`config.mk`:
```
export PLATFORM = asap7
export DESIGN_NAME = doodle_gait_sequencer
export DESIGN_NICKNAME = d
export VERILOG_FILES = /design/src/rtl/doodle_gait_sequencer.sv
export SDC_FILE = /design/constraint.sdc
export NUM_CORES = 1
export LEC_CHECK = 0
export ABC_AREA = 1
export BUFFER_PORTS_ARGS = -buffer_cell BUFx2_ASAP7_75t_R
export CAP_MARGIN = 20
export CORE_AREA = 1 1 13 13.2
export CORNER = TC
export CTS_BUF_LIST = BUFx8_ASAP7_75t_R BUFx16f_ASAP7_75t_R
export CTS_CLUSTER_SIZE = 24
export DETAILED_ROUTE_END_ITERATION = 10
export DIE_AREA = 0 0 14 14.2
export MAX_ROUTING_LAYER = M5
export SETUP_SLACK_MARGIN = 2.0
export SLEW_MARGIN = 25
export SYNTH_ARGS = -nofsm -noshare
export SYNTH_HDL_FRONTEND = slang
export SYNTH_SLANG_ARGS = --single-unit
export TNS_END_PERCENT = 50
```
`constraint.sdc`:
```
# times in ps, capacitances in fF
create_clock -name clk_i -period 390 [get_ports clk_i]
set_input_delay 19.5 -clock clk_i [delete_from_list [all_inputs] [get_ports clk_i]]
set_output_delay 19.5 -clock clk_i [all_outputs]
set_load 1 [all_outputs]
```
`src/rtl/doodle_gait_sequencer.sv`:
```
// doodle_gait_sequencer: walking-gait controller for the doodle robot.
// Holds off for calibration after reset, steps the shared leg-ROM address
// at a fixed rate, and picks the gait table from the IR sensors at
// gait-cycle boundaries. Falls into a spin search when the line is lost.
module doodle_gait_sequencer #(
    parameter int STEP_TICKS  = 600000,
    parameter int INIT_TICKS  = 20000000,
    parameter int STEPS       = 16,
    parameter int LOST_CYCLES = 4
) (
    input  logic       clk_i,
    input  logic       rst_ni,
    input  logic       run_i,
    input  logic       l_ir_i,
    input  logic       r_ir_i,
    output logic [7:0] addr_o,
    output logic       l_en_o,
    output logic       r_en_o,
    output logic       c_en_o,
    output logic       step_tick_o,
    output logic [1:0] state_o
);

    typedef enum logic [1:0] {
        S_INIT   = 2'd0,
        S_IDLE   = 2'd1,
        S_WALK   = 2'd2,
        S_SEARCH = 2'd3
    } state_e;

    localparam logic [1:0] G_FWD  = 2'd0;
    localparam logic [1:0] G_TL   = 2'd1;
    localparam logic [1:0] G_TR   = 2'd2;
    localparam logic [1:0] G_SPIN = 2'd3;

    localparam int IW = (INIT_TICKS > 1) ? $clog2(INIT_TICKS) : 1;
    localparam int PW = (STEP_TICKS > 1) ? $clog2(STEP_TICKS) : 1;
    localparam int LW = $clog2(LOST_CYCLES + 1);

    localparam logic [IW-1:0] INIT_LAST = IW'(INIT_TICKS - 1);
    localparam logic [PW-1:0] PRE_LAST  = PW'(STEP_TICKS - 1);
    localparam logic [5:0]    STEP_LAST = 6'(STEPS - 1);
    localparam logic [LW-1:0] LOST_MAX  = LW'(LOST_CYCLES);

    state_e        state_q, state_d;
    logic [IW-1:0] init_q, init_d;
    logic [PW-1:0] pre_q, pre_d;
    logic [5:0]    step_q, step_d;
    logic [1:0]    gait_q, gait_d;
    logic [LW-1:0] lost_q, lost_d;
    logic          tick_q, tick_d;

    logic          sens_lost;
    logic [1:0]    sens_gait;
    logic [LW-1:0] lost_inc;
    logic          active;

    // Sensor decode; a lost line maps to FWD so IDLE->WALK has a sane default.
    always_comb begin
        sens_lost = ~l_ir_i & ~r_ir_i;
        if (l_ir_i && r_ir_i) sens_gait = G_FWD;
        else if (l_ir_i)      sens_gait = G_TL;
        else if (r_ir_i)      sens_gait = G_TR;
        else                  sens_gait = G_FWD;
    end

    // State and datapath registers, all cleared asynchronously.
    always_ff @(posedge clk_i or negedge rst_ni) begin
        if (!rst_ni) begin
            state_q <= S_INIT;
            init_q  <= '0;
            pre_q   <= '0;
            step_q  <= '0;
            gait_q  <= G_FWD;
            lost_q  <= '0;
            tick_q  <= 1'b0;
        end else begin
            state_q <= state_d;
            init_q  <= init_d;
            pre_q   <= pre_d;
            step_q  <= step_d;
            gait_q  <= gait_d;
            lost_q  <= lost_d;
            tick_q  <= tick_d;
        end
    end

    // Next-state logic: calibration hold, prescaler/step counter, gait choice.
    always_comb begin
        state_d  = state_q;
        init_d   = init_q;
        pre_d    = pre_q;
        step_d   = step_q;
        gait_d   = gait_q;
        lost_d   = lost_q;
        tick_d   = 1'b0;
        lost_inc = lost_q + LW'(1);

        case (state_q)
            S_INIT: begin
                if (init_q == INIT_LAST) begin
                    state_d = S_IDLE;
                    init_d  = '0;
                end else begin
                    init_d = init_q + IW'(1);
                end
            end

            S_IDLE: begin
                pre_d  = '0;
                step_d = '0;
                lost_d = '0;
                gait_d = G_FWD;
                if (run_i) begin
                    state_d = S_WALK;
                    gait_d  = sens_gait;
                end
            end

            default: begin // S_WALK, S_SEARCH
                if (!run_i) begin
                    // Parking beats any boundary on the same edge.
                    state_d = S_IDLE;
                    pre_d   = '0;
                    step_d  = '0;
                    gait_d  = G_FWD;
                    lost_d  = '0;
                end else if (pre_q == PRE_LAST) begin
                    pre_d  = '0;
                    tick_d = 1'b1;
                    if (step_q == STEP_LAST) begin
                        // Gait-cycle boundary: the only place sensors matter.
                        step_d = '0;
                        if (state_q == S_WALK) begin
                            if (!sens_lost) begin
                                gait_d = sens_gait;
                                lost_d = '0;
                            end else if (lost_inc >= LOST_MAX) begin
                                state_d = S_SEARCH;
                                gait_d  = G_SPIN;
                                lost_d  = '0;
                            end else begin
                                lost_d = lost_inc;
                            end
                        end else if (!sens_lost) begin
                            state_d = S_WALK;
                            gait_d  = sens_gait;
                            lost_d  = '0;
                        end
                    end else begin
                        step_d = step_q + 6'd1;
                    end
                end else begin
                    pre_d = pre_q + PW'(1);
                end
            end
        endcase
    end

    // Outputs decode only registered state; no input reaches them combinationally.
    always_comb begin
        active      = (state_q == S_WALK) || (state_q == S_SEARCH);
        addr_o      = {gait_q, step_q};
        l_en_o      = active && (gait_q != G_TR);
        r_en_o      = active && (gait_q != G_TL);
        c_en_o      = active;
        step_tick_o = tick_q;
        state_o     = state_q;
    end

endmodule

```
`asap7_excerpts/config.mk`:
```
# Some lines of asap7/config.mk
# A value set with ?= is a default, which the design's own settings replace.
export DONT_USE_CELLS          = *x1p*_ASAP7* *xp*_ASAP7*
export DONT_USE_CELLS          += SDF* ICG*
export PLACE_DENSITY ?= 0.60
export MIN_ROUTING_LAYER       ?= M2
export MIN_CLK_ROUTING_LAYER   ?= M4
export MAX_ROUTING_LAYER       ?= M7
```
`asap7_excerpts/tech.lef`:
```
# Some lines of asap7/lef/asap7_tech_1x_201209.lef
LAYER M1
  TYPE ROUTING ;
  DIRECTION VERTICAL ;
  PITCH 0.036 ;
  WIDTH 0.018 ;
END M1
LAYER M2
  TYPE ROUTING ;
  DIRECTION HORIZONTAL ;
  WIDTH 0.018 ;
  PITCH 0.045 0.036 ;
END M2
LAYER M3
  TYPE ROUTING ;
  DIRECTION VERTICAL ;
  PITCH 0.036 ;
  WIDTH 0.018 ;
END M3
LAYER M4
  TYPE ROUTING ;
  DIRECTION HORIZONTAL ;
  PITCH 0.048 ;
  WIDTH 0.024 ;
END M4
LAYER M5
  TYPE ROUTING ;
  DIRECTION VERTICAL ;
  PITCH 0.048 ;
  WIDTH 0.024 ;
END M5
LAYER M6
  TYPE ROUTING ;
  DIRECTION HORIZONTAL ;
  PITCH 0.064 ;
  WIDTH 0.032 ;
END M6
LAYER M7
  TYPE ROUTING ;
  DIRECTION VERTICAL ;
  PITCH 0.064 ;
  WIDTH 0.032 ;
  TYPE ROUTING ;
  DIRECTION VERTICAL ;
END M7
# Some lines of asap7/lef/asap7sc7p5t_28_R_1x_220121a.lef
SITE asap7sc7p5t
  CLASS CORE ;
  SIZE 0.054 BY 0.270 ;
END asap7sc7p5t
```
`asap7_excerpts/setRC.tcl`:
```
# Some lines of asap7/setRC.tcl
# kohm/um and fF/um, for estimates until the routed wires are extracted.
set_layer_rc -layer M2 -resistance 4.62311E-02 -capacitance 1.84542E-01
set_layer_rc -layer M3 -resistance 3.63251E-02 -capacitance 1.53955E-01
set_layer_rc -layer M4 -resistance 2.03083E-02 -capacitance 1.89434E-01
set_layer_rc -layer M5 -resistance 1.93005E-02 -capacitance 1.71593E-01
set_layer_rc -layer M6 -resistance 1.18619E-02 -capacitance 1.76146E-01
set_layer_rc -layer M7 -resistance 1.25311E-02 -capacitance 1.47030E-01
set_wire_rc -signal -resistance 3.23151E-02 -capacitance 1.73323E-01
set_wire_rc -clock -resistance 5.13971E-02 -capacitance 1.44549E-01
```
`asap7_excerpts/cells.lib`:
```
/* Parts of the Liberty data used for synthesis and timing (excerpt, values as in the source). It
   holds, for a selection of cell families, the type with the most instances after synthesis of the
   first run. Some cells of the worst setup path after synthesis of the first run are included.
   Delay tables are given for some arcs of that path, cut to the rows and columns near its slews and
   loads. The other tables are samples, cut to their first index points. Units and nominal
   conditions, the same in each file, are given once. Other cells, attributes and tables are
   omitted. */
/* asap7/lib/NLDM/asap7sc7p5t_AO_RVT_TT_nldm_211120.lib.gz */
library (asap7sc7p5t_AO_RVT_TT_nldm_211120) {
  delay_model : table_lookup;
  capacitive_load_unit (1,ff);
  leakage_power_unit : "1pW";
  time_unit : "1ps";
  voltage_unit : "1V";
  nom_temperature : 25;
  nom_voltage : 0.7;
  operating_conditions (PVT_0P7V_25C) {
    process : 1;
    temperature : 25;
    voltage : 0.7;
  }
  lu_table_template (delay_template_7x7_x1) {
    variable_1 : input_net_transition;
    variable_2 : total_output_net_capacitance;
  }
  cell (AOI21x1_ASAP7_75t_R) {
    area : 0.11664;
    pin (Y) {
      direction : output;
      function : "(!A1 * !B) + (!A2 * !B)";
      timing () {
        related_pin : "A2";
        timing_sense : negative_unate;
        timing_type : combinational;
        cell_fall (delay_template_7x7_x1) {
          index_1 ("20, 40");
          index_2 ("2.88, 5.76, 11.52");
          values ( \
            "17.7008, 25.9404, 42.3269", \
            "21.8327, 30.7354, 47.1422" \
          );
        }
      }
    }
    pin (A1) {
      direction : input;
      capacitance : 1.11252;
    }
    pin (A2) {
      direction : input;
      capacitance : 0.963289;
    }
    pin (B) {
      direction : input;
      capacitance : 1.13437;
    }
  }
}
/* asap7/lib/NLDM/asap7sc7p5t_INVBUF_RVT_TT_nldm_220122.lib.gz */
library (asap7sc7p5t_INVBUF_RVT_TT_nldm_211120) {
  cell (INVx1_ASAP7_75t_R) {
    area : 0.04374;
    leakage_power () {
      value : 51.1588;
    }
    pin (Y) {
      direction : output;
      function : "!A";
    }
    pin (A) {
      direction : input;
      capacitance : 0.619928;
    }
  }
}
/* asap7/lib/NLDM/asap7sc7p5t_SEQ_RVT_TT_nldm_220123.lib */
library (asap7sc7p5t_SEQ_RVT_TT_nldm_220123) {
  power_lut_template (passive_power_template_7x1) {
    variable_1 : input_transition_time;
  }
  cell (DFFASRHQNx1_ASAP7_75t_R) {
    area : 0.37908;
    leakage_power () {
      value : 288.555;
    }
    pin (QN) {
      direction : output;
      function : "IQN";
    }
    pin (CLK) {
      direction : input;
      capacitance : 0.462899;
      internal_power () {
        when : "(!D * !RESETN * !SETN * !QN)";
        rise_power (passive_power_template_7x1) {
          index_1 ("5, 10");
          values ( \
            "0.267014, 0.264108" \
          );
        }
      }
    }
    pin (D) {
      direction : input;
      capacitance : 0.561679;
    }
    pin (RESETN) {
      direction : input;
      capacitance : 0.73979;
    }
    pin (SETN) {
      direction : input;
      capacitance : 1.07945;
    }
    ff (IQN,IQNN) {
      clear : "!SETN";
      clocked_on : "CLK";
      next_state : "!D";
      preset : "!RESETN";
    }
  }
}
/* asap7/lib/NLDM/asap7sc7p5t_SIMPLE_RVT_TT_nldm_211120.lib.gz */
library (asap7sc7p5t_SIMPLE_RVT_TT_nldm_211120) {
  lu_table_template (delay_template_7x7_x1) {
    variable_1 : input_net_transition;
    variable_2 : total_output_net_capacitance;
  }
  cell (AND3x4_ASAP7_75t_R) {
    area : 0.20412;
    pin (Y) {
      direction : output;
      function : "(A * B * C)";
      timing () {
        related_pin : "B";
        timing_sense : positive_unate;
        timing_type : combinational;
        cell_rise (delay_template_7x7_x1) {
          index_1 ("5, 10, 20");
          index_2 ("2.88, 5.76");
          values ( \
            "27.1181, 31.3445", \
            "28.5552, 32.7843", \
            "31.0746, 35.2876" \
          );
        }
      }
    }
    pin (A) {
      direction : input;
      capacitance : 0.994911;
    }
    pin (B) {
      direction : input;
      capacitance : 0.952843;
    }
    pin (C) {
      direction : input;
      capacitance : 0.984791;
    }
  }
  cell (NAND2x1_ASAP7_75t_R) {
    area : 0.08748;
    leakage_power () {
      value : 91.2355;
    }
    pin (Y) {
      direction : output;
      function : "(!A) + (!B)";
    }
    pin (A) {
      direction : input;
      capacitance : 0.990183;
    }
    pin (B) {
      direction : input;
      capacitance : 0.990331;
    }
  }
  cell (NAND3x2_ASAP7_75t_R) {
    area : 0.2916;
    pin (Y) {
      direction : output;
      function : "(!A) + (!B) + (!C)";
      timing () {
        related_pin : "A";
        timing_sense : negative_unate;
        timing_type : combinational;
        cell_rise (delay_template_7x7_x1) {
          index_1 ("10, 20, 40");
          index_2 ("2.88, 5.76, 11.52");
          values ( \
            "14.8976, 20.9829, 32.7412", \
            "18.3944, 24.4955, 36.3726", \
            "24.3837, 31.6093, 43.3951" \
          );
        }
      }
    }
    pin (A) {
      direction : input;
      capacitance : 2.64384;
    }
    pin (B) {
      direction : input;
      capacitance : 2.58437;
    }
    pin (C) {
      direction : input;
      capacitance : 2.38467;
    }
  }
  cell (NOR2x1_ASAP7_75t_R) {
    area : 0.08748;
    leakage_power () {
      value : 82.0628;
    }
    pin (Y) {
      direction : output;
      function : "(!A * !B)";
      timing () {
        related_pin : "A";
        timing_sense : negative_unate;
        timing_type : combinational;
        cell_fall (delay_template_7x7_x1) {
          index_1 ("40, 80, 160");
          index_2 ("1.44, 2.88");
          values ( \
            "21.9899, 28.065", \
            "29.4085, 37.7984", \
            "39.8485, 51.2644" \
          );
        }
      }
    }
    pin (A) {
      direction : input;
      capacitance : 1.00136;
    }
    pin (B) {
      direction : input;
      capacitance : 1.01718;
    }
  }
}
```
[Word level (Yosys, flattened, before mapping)]
Index checks and enable logic that the tools add are counted.
Cells by class
  order comparisons: 1
  equal/unequal tests: 19
  multiplexer cells: 40
  reductions and logical operators: 10
  div/mod/pow operators: 0
  bitwise operators: 4
  add/sub/neg operators: 4
  shift operators: 0
  multipliers: 0
Operator list (count)
  $mux W20: 2
  $pmux W20 S2: 1
  $mux W2: 19
  $add A25 B1 Y25 const B: 1
  $eq A25 B25 Y1 const B: 1
  $mux W25: 1
  $mux W3: 7
  $add A20 B1 Y20 const B: 1
  $eq A20 B20 Y1 const B: 1
  $mux W6: 3
  $pmux W6 S2: 1
  $ne A5 B2 Y1 const B: 2
  $ne A4 B1 Y1 const B: 2
  $ne A4 B2 Y1 const B: 2
  $pmux W2 S2: 2
  $reduce_and A7 Y1: 1
  $add A6 B1 Y6 const B: 1
  $eq A6 B4 Y1 const B: 1
  $ne A2 B2 Y1 const B: 3
  $ne A3 B1 Y1 const B: 2
  $pmux W3 S2: 1
  $ne A5 B3 Y1 const B: 1
  $reduce_and A5 Y1: 1
  $eq A2 B2 Y1 const B: 2
  13 further kinds: 19
Storage, ports and cells
  memories kept: 0
  bits of input ports: 5
  word-level logic and storage cells: 85
  flip-flop bits (word level): 59
  bits in latches: 0
  memory bits (writable): 0
  output and inout bits: 14
  memory bits (read-only): 0

[Logic depth before layout (Yosys ltp)]
Gate-level depths: netlist of the first run.
  depth after elaboration: 9
  gate-level depth with buffers: 10
  mapped depth without buffers: 10

[Worst setup path after synthesis of the first run]
No wires, ideal clock.
  kind: register to register
  from: register pre_q[13]
  to: register pre_q[15]
  buffers on the path: 1
  path slack: 107.0 ps
  clock period less this slack: 283.0 ps
  stages on the path, launching flop included: 9
  data arrival time: 264.1 ps
  cell sequence: DFFASRHQNx1 > NOR2x1 > NAND2x1 > NOR2x2 > NAND3x2 > AOI21x1 > INVx4 > BUFx6f > AND3x4
Between the ends
  cells in the longest elaborated chain, start to end: 4
  elaborated cells on any way between the ends: 5
Ends and longest elaborated chain
  start: declaration: RTL line 47  | logic [PW-1:0] pre_q, pre_d;
  start signal: assignment: RTL line 80  | pre_q <= pre_d;
  $add A20 B1 Y20 or $eq A20 B20 Y1 (tied branches): RTL line 154, 128
  $mux W20 (*): RTL line 128  | end else if (pre_q == PRE_LAST) begin
  $mux W20 (*): RTL line 121  | if (!run_i) begin
  $pmux W20 S2 (*): RTL line 99  | case (state_q)
Mark *: on every way between the ends. The rest lies on a longest branch, timed or not.
A chain may end at the register's enable or synchronous reset.

[Worst setup path in the final report of the first run]
  from: register state_q[1], in the netlist state_o[1]
  to: register init_q[14]
Between the ends
  cells in the longest elaborated chain, start to end: 1
Ends and longest elaborated chain
  start: declaration: RTL line 45  | state_e state_q, state_d;
  start signal: assignment: RTL line 78  | state_q <= state_d;
  $logic_not A2 Y1: RTL line 99
  end signal: assignment: RTL line 79  | init_q <= init_d;
  end: declaration: RTL line 46  | logic [IW-1:0] init_q, init_d;
No other way between the ends.

[Use of the excerpt's cells after synthesis of the first run]
Instances and area
  DFFASRHQNx1: count 58, total area 21.987 um^2
  INVx1: count 58, total area 2.537 um^2
  NOR2x1: count 55, total area 4.811 um^2
  NAND2x1: count 53, total area 4.636 um^2
  AOI21x1: count 14, total area 1.633 um^2
  AND3x4: count 10, total area 2.041 um^2
  NAND3x2: count 1, total area 0.292 um^2
  types not in the excerpt (28): count 170, total area 18.662 um^2
  all cells: count 419, total area 56.600 um^2

[Cell delays on the worst setup path before layout of the first run]
No wires, ideal clock.
Start of the path
  kind: register to register
  clock arrival at the launching flip-flop: 0.0 ps
Arcs
  DFFASRHQNx1: timing arc CLK->QN, edges rise->rise, input slew 0.0 ps, fanout 5, load capacitance 4.16 fF, arc delay 69.5 ps
  NOR2x1: timing arc A->Y, edges rise->fall, input slew 49.9 ps, fanout 2, load capacitance 2.10 fF, arc delay 26.9 ps
  NAND2x1: timing arc A->Y, edges fall->rise, input slew 28.3 ps, fanout 1, load capacitance 1.86 fF, arc delay 23.3 ps
  NOR2x2: timing arc A->Y, edges rise->fall, input slew 26.8 ps, fanout 1, load capacitance 2.64 fF, arc delay 17.8 ps
  NAND3x2: timing arc A->Y, edges fall->rise, input slew 18.3 ps, fanout 4, load capacitance 3.92 fF, arc delay 20.0 ps
  AOI21x1: timing arc A2->Y, edges rise->fall, input slew 31.4 ps, fanout 8, load capacitance 7.69 fF, arc delay 34.2 ps
  INVx4: timing arc A->Y, edges fall->rise, input slew 55.5 ps, fanout 4, load capacitance 3.98 fF, arc delay 19.3 ps
  BUFx6f: timing arc A->Y, edges rise->rise, input slew 22.1 ps, fanout 10, load capacitance 9.89 fF, arc delay 25.7 ps
  AND3x4: timing arc B->Y, edges rise->rise, input slew 18.9 ps, fanout 1, load capacitance 0.56 fF, arc delay 27.4 ps
End of the path
  data arrival time: 264.1 ps
  required time: 371.1 ps
  path slack: 107.0 ps

==> metrics.md, run 1 <==
| Metric | Value |
|---|---|
| Status | finished, final reports clean |
| Syn. warnings | 1 |
| Setup WS pre-CTS | 78.5 ps |
| HP Class | in2async |
| Top post-synthesis cells by area | DFFASRHQNx1 39%, NOR2x1 8.5%, NAND2x1 8.2%, AND3x1 5.1%, INVx1 4.5% |
| Max Freq | 3.17 GHz |
| Final GP Congestion | 0.583 |
| Core ar. | 142 um2 |
| Core Rows | 44 |
| # clock sinks | a little under 60 |
| Async SR Flop Fraction | 100% |
| RSZ-0062 raised after global routing | no |
| Slew @ Worst Pin | 158 ps |
| Worst Path Required | 425 ps |
| H-tree depth | 3 |
| 1st-pass router iterations | 4 |
| Vias in the first global route | 3482 |
| Register area share after synthesis | 38.8% |
| Initial core utilization | 39.9% |
| VDD IR max | 0.00139 V |
| Critical path class | reg2reg |
| Post-synth cell types | 35 |
| Final period demand of the worst path | 315 ps |
| Synth Register Bits | 58 |
| Final Hold Viols | 0 |
| Port bufs | 18 |
| Max Cap Viol | 0 |
| Crit start category | flop |
| Fin cells | 594 |
| DR iter-0 viols | 70 |
| Dominant cell type by area after synthesis | DFFASRHQNx1 |
| Fin Setup TNS | 0 ps |
| Share of cells above drive strength 1 | 23.3% |
| Crit. End Element | flop |
| Crit Path Max Fanout | 23 |
| Setup violations, final | 0 |
| Routed Antenna Nets | 0 |
| CTS Buf Count | 9 |
| Vias | 3577 |
| DRC | 0 |
| Die H | 14.2 um |
| Yosys top cell area share | 38.8% |
| Final nets | 506 |
| Worst-skew pair later-pin latency | 53 ps |
| Total GRT Usage | around 8.0% |
| Post-Route WL | 927 um |
| Slew headroom | 50.6% |
| Largest net degree at the start of global routing | 35 |
| Placed insts | approximately 580 |
| Mapped Cells | 419 |
| Final Max Tran Viols | 0 |
| R2R setup slack | 75 ps |
| Clock buffer depth | 2 |
| Crit path DAT | 350 ps |
| Layout fillers | 723 |
| Die area | 199 um2 |
| Pleak | between 50 and 60 nW |
| # diodes | 0 |
| Fin area | 64.7 um2 |
| Hold_ws | 4.46 ps |
| Placed Area | 62.3 um2 |
| DP HPWL | 702 um |
| R2R Path Start | state_o[1]$_DFFE_PN0P_ |
| Die width | 14 um |
| Mapped Area | between 50 and 60 um2 |
| Vias per cell | 6.02 |
| Area grow syn2layout | 14.3% |
| FF-to-FF End | init_q[14]$_DFFE_PN0P_ |
| Root buf cell | BUFx8 |
| CTS tree | built |
| Grt ovf | 0 |
| Power per standard cell area | 4400 nW/um2 |
| Syn_area_per_cell | between 0.1 and 0.15 um2 |
| # IOs | 19 |
| Layout Skew | 3.42 ps |
| Reg2Reg Depth | 7 |
| Final setup margin | ~75 ps |
| Final period util | 80.8% |
| Most used DFF post-synth | DFFASRHQNx1 |
| Most frequent cells after synthesis | 58 x DFFASRHQNx1, 58 x INVx1, 55 x NOR2x1 |
| Clock transition at path regs | between 10 and 15 ps |
| Routed wire length per instance | 1.56 um |
| First-pass GRT wire length | 1.56 mm |
## report_power, final
part | total [W] | switching, W | internal [W]
Clock | 0.000170 | 0.0000710 | 0.0000991
Sequential | 0.000101 | 0.000000155 | 0.000101
Combinational | 0.0000135 | 0.0000110 | 0.00000254
Total | 0.000284 | 0.0000821 | 0.000202
## registers in the layout, summed over array words and instances (netlist names)
name / cells
gait_q: 2
init_q: 25
lost_q: 2
pre_q: 20
state_o: 2
step_q: 6
step_tick_o: 1
## per-layer routing
metal	up-vias	routed length, um	track usage (%)
M1	1436	-	-
M2	2017	407	14.6
M3	109	450	11.8
M4	15	47	0.982
M5	0	22	2.46
M6	0	0	-
M7	-	0	-
## cell families (layout without fill, tap and decap cells)
| family | Yosys count | count (layout) | synth area share [%] |
|---|---|---|---|
| other | 1 | 58 | 0.0773 |
| AO/OA/AOI/OAI | 56 | 56 | 10.6 |
| flip-flops | 58 | 58 | 38.8 |
| AND/OR/NAND/NOR | 219 | 219 | 39.8 |
| buffers and inverters | 71 | 101 | 6.67 |
| XOR/XNOR | 14 | 14 | 3.97 |
## critical path, stage by stage, from the launching register on
cell and delay (ps):
DFFASRHQNx1 84, AND2x4 53, NAND2x1 34, NOR2x1 30, NAND2x1 25, NOR2x1 18, AND3x1 20, XOR2x2 32
## timing repair
| action | 4_1_cts | 5_1_grt |
|---|---|---|
| hold buffers | 2 | 0 |
| setup buffers | 0 | 0 |
| gates resized for setup | 0 | 0 |
| hold endpoints to repair | 30 | 0 |
## per-stage QoR
step | power (W) | util (%)
5_1_grt | 0.000294 | 45.6
6_report | 0.000284 | 45.6
4_1_cts | 0.000287 | 45.6
3_5_place_dp | 0.000116 | 43.9
3_3_place_gp | 0.000116 | 43.9
2_1_floorplan | 0.000111 | -
## placed cells by master, fill, tap and decap left out, types with 10 or more instances in the layout
cell type    Yosys  final
AND2x2          22     22
AND3x1          33     33
AND3x4          10     10
AO21x1          16     16
AOI21x1         14     14
BUFx2            4     20
BUFx8            0     11
DFFASRHQNx1     58     58
INVx1           58     58
NAND2x1         53     53
NAND3x1         10     10
NOR2x1          55     55
OA21x2          11     11
OAI21x1         10     10
TIEHIx1          1     58
XOR2x2          11     11
## worst max path at each step
| stage | start | cells after the start | endpoint | slack, ps |
|---|---|---|---|---|
| 6_report | state_o[1]$_DFFE_PN0P_ | 7 | init_q[14]$_DFFE_PN0P_ | 75 |
| 5_1_grt | state_o[1]$_DFFE_PN0P_ | 7 | init_q[14]$_DFFE_PN0P_ | 62 |
| 4_1_cts | state_o[1]$_DFFE_PN0P_ | 7 | init_q[14]$_DFFE_PN0P_ | 76 |
| 3_5_place_dp | state_o[1]$_DFFE_PN0P_ | 7 | init_q[14]$_DFFE_PN0P_ | 79 |
| 3_3_place_gp | state_o[1]$_DFFE_PN0P_ | 7 | init_q[14]$_DFFE_PN0P_ | 85 |
| 2_1_floorplan | pre_q[13]$_DFFE_PN0N_ | 8 | pre_q[15]$_DFFE_PN0N_ | 107 |
## area by class of cell
class	instances	area [um2]	share of cell area (%)
tie	58	2.54	3.92
clock buffer	11	1.92	2.97
clock inverter	5	0.335	0.518
multi-input combinational	289	30.8	47.6
sequential	58	22.0	34.0
inverter	61	2.76	4.26
tap	88	2.57	3.97
timing repair buffer	24	1.81	2.79
No activity file was read; power rests on OpenSTA's default activity.
==> run 2: changes to the inputs <==
ABC_AREA = 0   (was 1)
CORE_AREA = 1 1 12.1 12.3   (was 1 1 13 13.2)
DIE_AREA = 0 0 13.1 13.3   (was 0 0 14 14.2)
clock period = 280 ps   (was 390 ps; I/O delays follow)
==> metrics.md, run 2 <==
| Metric | Value |
|---|---|
| Crit start category | flop (unchanged) |
| Post-synth cell types | 30 (was 35) |
| Clk network pwr share | 25.4% (was 59.8%) |
| Placed Area | 60.0 um2 (was 62.3 um2) |
| Grt ovf | 0 (unchanged) |
| Reg with most FFs | init_q (unchanged) |
| Clock transition at path regs | 13 ps (was 15 ps) |
| DR iter-0 viols | 51 (was 70) |
| Sequential share of power | 28.4% (was 35.4%) |
| RSZ-0062 raised after global routing | yes (was no) |
| Final Hold Viols | 0 (unchanged) |
| Synth Register Bits | 58 (unchanged) |
| Share of cells above drive strength 1 | 38.6% (was 23.3%) |
| M4 wire len | 59 um (was 47 um) |
| Max Cap Viol | 0 (unchanged) |
| Yosys top cell area share | 46.0% (was 38.8%) |
| FF-to-FF End | init_q[24]$_DFFE_PN0P_ (was init_q[14]$_DFFE_PN0P_) |
| Async SR Flop Fraction | 100% (unchanged) |
| Max Freq | 3.46 GHz (was 3.17 GHz) |
| Slew @ Worst Pin | 90.6 ps (was 158 ps) |
| Vias in the first global route | 3427 (was 3482) |
| R2R setup slack | -9 ps (was 75 ps) |
| R2R Path Start | init_q[10]$_DFFE_PN0P_ (was state_o[1]$_DFFE_PN0P_) |
| Most frequent cells after synthesis | 58 x DFFASRHQNx1, 32 x INVx1, 27 x OR3x1 (was 58 x DFFASRHQNx1, 58 x INVx1, 55 x NOR2x1) |
| Fin area | 64.5 um2 (was 64.7 um2) |
| HP Class | in2async (unchanged) |
| Largest net degree at the start of global routing | 34 (was 35) |
| CTS tree | built (unchanged) |
| Status | finished with violations (was finished, final reports clean) |
| Routed wire length per instance | 1.63 um (was 1.56 um) |
| # clock sinks | 58 (unchanged) |
| Highest-count cells in the layout ignoring fill and taps | 83 x BUFx3, 58 x DFFASRHQNx1, 58 x TIEHIx1, 36 x INVx1, 27 x OR3x1 (was 58 x INVx1, 58 x DFFASRHQNx1, 58 x TIEHIx1, 55 x NOR2x1, 53 x NAND2x1) |
| Hold_ws | 6.23 ps (was 4.46 ps) |
| Crit. End Element | flop (unchanged) |
| Total GRT Usage | 9.15% (was 7.95%) |
| Reg2Reg Depth | 6 (was 7) |
| Register area share after synthesis | 46.0% (was 38.8%) |
| Pleak | 55.0 nW (was 50.4 nW) |
| Die area | 174 um2 (was 199 um2) |
| Psw | 0.000282 W (was 0.0000821 W) |
| Most used DFF post-synth | DFFASRHQNx1 (unchanged) |
| Clock buffer depth | 2 (unchanged) |
| DRC | 0 (unchanged) |
| VDD IR max | 0.00813 V (was 0.00139 V) |
| Routed M2 length | 392 um (was 407 um) |
| Gate power share | 46.2% (was 4.8%) |
| Most common cell after layout, fill and taps aside | BUFx3 |
| # diodes | 0 (unchanged) |
| Final setup margin | -8.83 ps (was 74.9 ps) |
| Port bufs | 18 (unchanged) |
| Worst-skew pair later-pin latency | 52 ps (was 53 ps) |
| Vias | 3653 (was 3577) |
| CTS Buf Count | 9 (unchanged) |
| # IOs | 19 (unchanged) |
| Area grow syn2layout | 34.9% (was 14.3%) |
| Failing checks | setup timing |
| Routed Antenna Nets | 0 (unchanged) |
| Final nets | 500 (was 506) |
| 1st-pass router iterations | 3 (was 4) |
| DP HPWL | 706 um (was 702 um) |
| Power per standard cell area | 12800 nW/um2 (was 4400 nW/um2) |
| Worst Path Required | 314 ps (was 425 ps) |
| Critical path class | reg2reg (unchanged) |
| Final period util | 103% (was 80.8%) |
| Die H | 13.3 um (was 14.2 um) |
| Crit Path Max Fanout | 5 (was 23) |
| Sw Share | 34.3% (was 28.9%) |
| First-pass GRT wire length | 1.57 mm (was 1.56 mm) |
| Pint | 0.000540 W (was 0.000202 W) |
| Initial core utilization | 39.0% (was 39.9%) |
| Setup violations, final | 16 (was 0) |
| Layout fillers | 694 (was 723) |
| H-tree depth | 3 (unchanged) |
| Crit path DAT | 323 ps (was 350 ps) |
| Dominant cell type by area after synthesis | DFFASRHQNx1 (unchanged) |
| Die width | 13.1 um (was 14 um) |
| Syn_area_per_cell | 0.147 um2 (was 0.135 um2) |
| Largest regs | init_q: 25 flops, pre_q: 20 flops, step_q: 6 flops (unchanged) |
| Mapped Area | 47.8 um2 (was 56.6 um2) |
| Syn. warnings | 1 (unchanged) |
| Core ar. | 123 um2 (was 142 um2) |
| Mapped Cells | 326 (was 419) |
| Layout Skew | 2.66 ps (was 3.42 ps) |
| M3 wire length | 475 um (was 450 um) |
| Final GP Congestion | 0.564 (was 0.583) |
| Vias per cell | 6.30 (was 6.02) |
| Final period demand of the worst path | 289 ps (was 315 ps) |
| Root buf cell | BUFx8 (unchanged) |
| Largest register FFs | 25 (unchanged) |
| Core Rows | 41 (was 44) |
| Final Max Tran Viols | 0 (unchanged) |
| Top post-synthesis cells by area | DFFASRHQNx1 46%, OR3x1 4.9%, OR4x1 4.1%, XOR2x2 4.0%, AO21x1 3.8% (was DFFASRHQNx1 39%, NOR2x1 8.5%, NAND2x1 8.2%, AND3x1 5.1%, INVx1 4.5%) |
| Slew headroom | 71.7% (was 50.6%) |
| Post-Route WL | 947 um (was 927 um) |
| Most frequent cell after synthesis | DFFASRHQNx1 |
## run 2: changes by cell type after synthesis, sizes merged, moves of 19 or more
cell   delta
AND3     -26
OR3      +21
OR4      +19
NOR2     -49
INV      -29
NAND2    -35
## run 2: power groups by stage
stage / Combinational [W] / Clock, W / Sequential, W
floorplan: 0.000218 / 0 / 0.000247
global placement: 0.000346 / 0 / 0.000236
detailed placement: 0.000349 / 0 / 0.000237
CTS: 0.000364 / 0.000212 / 0.000234
global route: 0.000399 / 0.000221 / 0.000236
finish: 0.000380 / 0.000209 / 0.000234
## run 2: worst max-delay path by stage
| stage | from | end | slack [ps] | cells past startpoint |
|---|---|---|---|---|
| after floorplan | pre_q[0]$_DFFE_PN0N_ | pre_q[17]$_DFFE_PN0N_ | -54 | 8 |
| after global placement | pre_q[3]$_DFFE_PN0N_ | pre_q[17]$_DFFE_PN0N_ | -11 | 6 |
| after detailed placement | init_q[4]$_DFFE_PN0P_ | init_q[14]$_DFFE_PN0P_ | -15 | 5 |
| after CTS | init_q[0]$_DFFE_PN0P_ | init_q[24]$_DFFE_PN0P_ | -11 | 6 |
| after global routing | pre_q[0]$_DFFE_PN0N_ | step_q[2]$_DFFE_PN0P_ | -14 | 7 |
| final | init_q[10]$_DFFE_PN0P_ | init_q[24]$_DFFE_PN0P_ | -9 | 6 |
## run 2: final cells by class
cell class                 count  area, um2  area share (%)
timing repair buffer         113       10.1            15.6
tie                           58       2.54            3.94
clock inverter                 4      0.175           0.271
clock buffer                  10       1.75            2.71
inverter                      32       1.40            2.17
tap                           82       2.39            3.71
sequential                    58       22.0            34.1
multi-input combinational    223       24.1            37.5
## run 2: timing repair
action | CTS | global route
pin swaps | 21 | 39
setup endpoints to repair | 21 | 32
hold endpoints to repair | 25 | 0
setup buffers | 7 | 8
resized for setup | 5 | 8
hold buffers | 3 | 0
## run 2: layer usage
layer  GRT usage [%]  vias to the layer above  share of wire [%]
M2              16.7                     2063                 41
M3              13.5                      135                 50
M6                 -                        0                  0
M5              2.47                        0                2.1
M7                 -                        -                  0
M1                 -                     1428                  -
M4              1.87                       27                6.2
## run 2: logic make-up (layout without fill, tap and decap cells)
logic type,after synthesis,after routing,share of synthesized area (%)
DFF,58,58,46.0
and+or+nand+nor,145,145,28.9
AOI/OAI and AO/OA,56,56,12.6
buffers and inverters,44,159,4.94
xor gates and xnor gates,22,22,7.45
other,1,58,0.0915
## run 2: worst max-delay path, cell delays in order, from the launching register on
cell         delay, ps
DFFASRHQNx1         61
OR4x1               45
OR5x1               52
OR2x2               33
OR3x1               31
XNOR2x2             29
AND2x2              19
## run 2: per-stage QoR
stage / cells / utilization, % / setup TNS [ps] / setup WS, ps / total power [W]
after global placement: 548 / 48.9 / -111 / -11.1 / 0.000582
after floorplan: 383 / - / -500 / -54.1 / 0.000465
after detailed placement: 548 / 48.9 / -125 / -15.3 / 0.000586
after CTS: 572 / 51.6 / -88.8 / -11.0 / 0.000811
final: 580 / 52.6 / -68.8 / -8.83 / 0.000823
after global routing: 580 / 52.6 / -233 / -14.0 / 0.000857
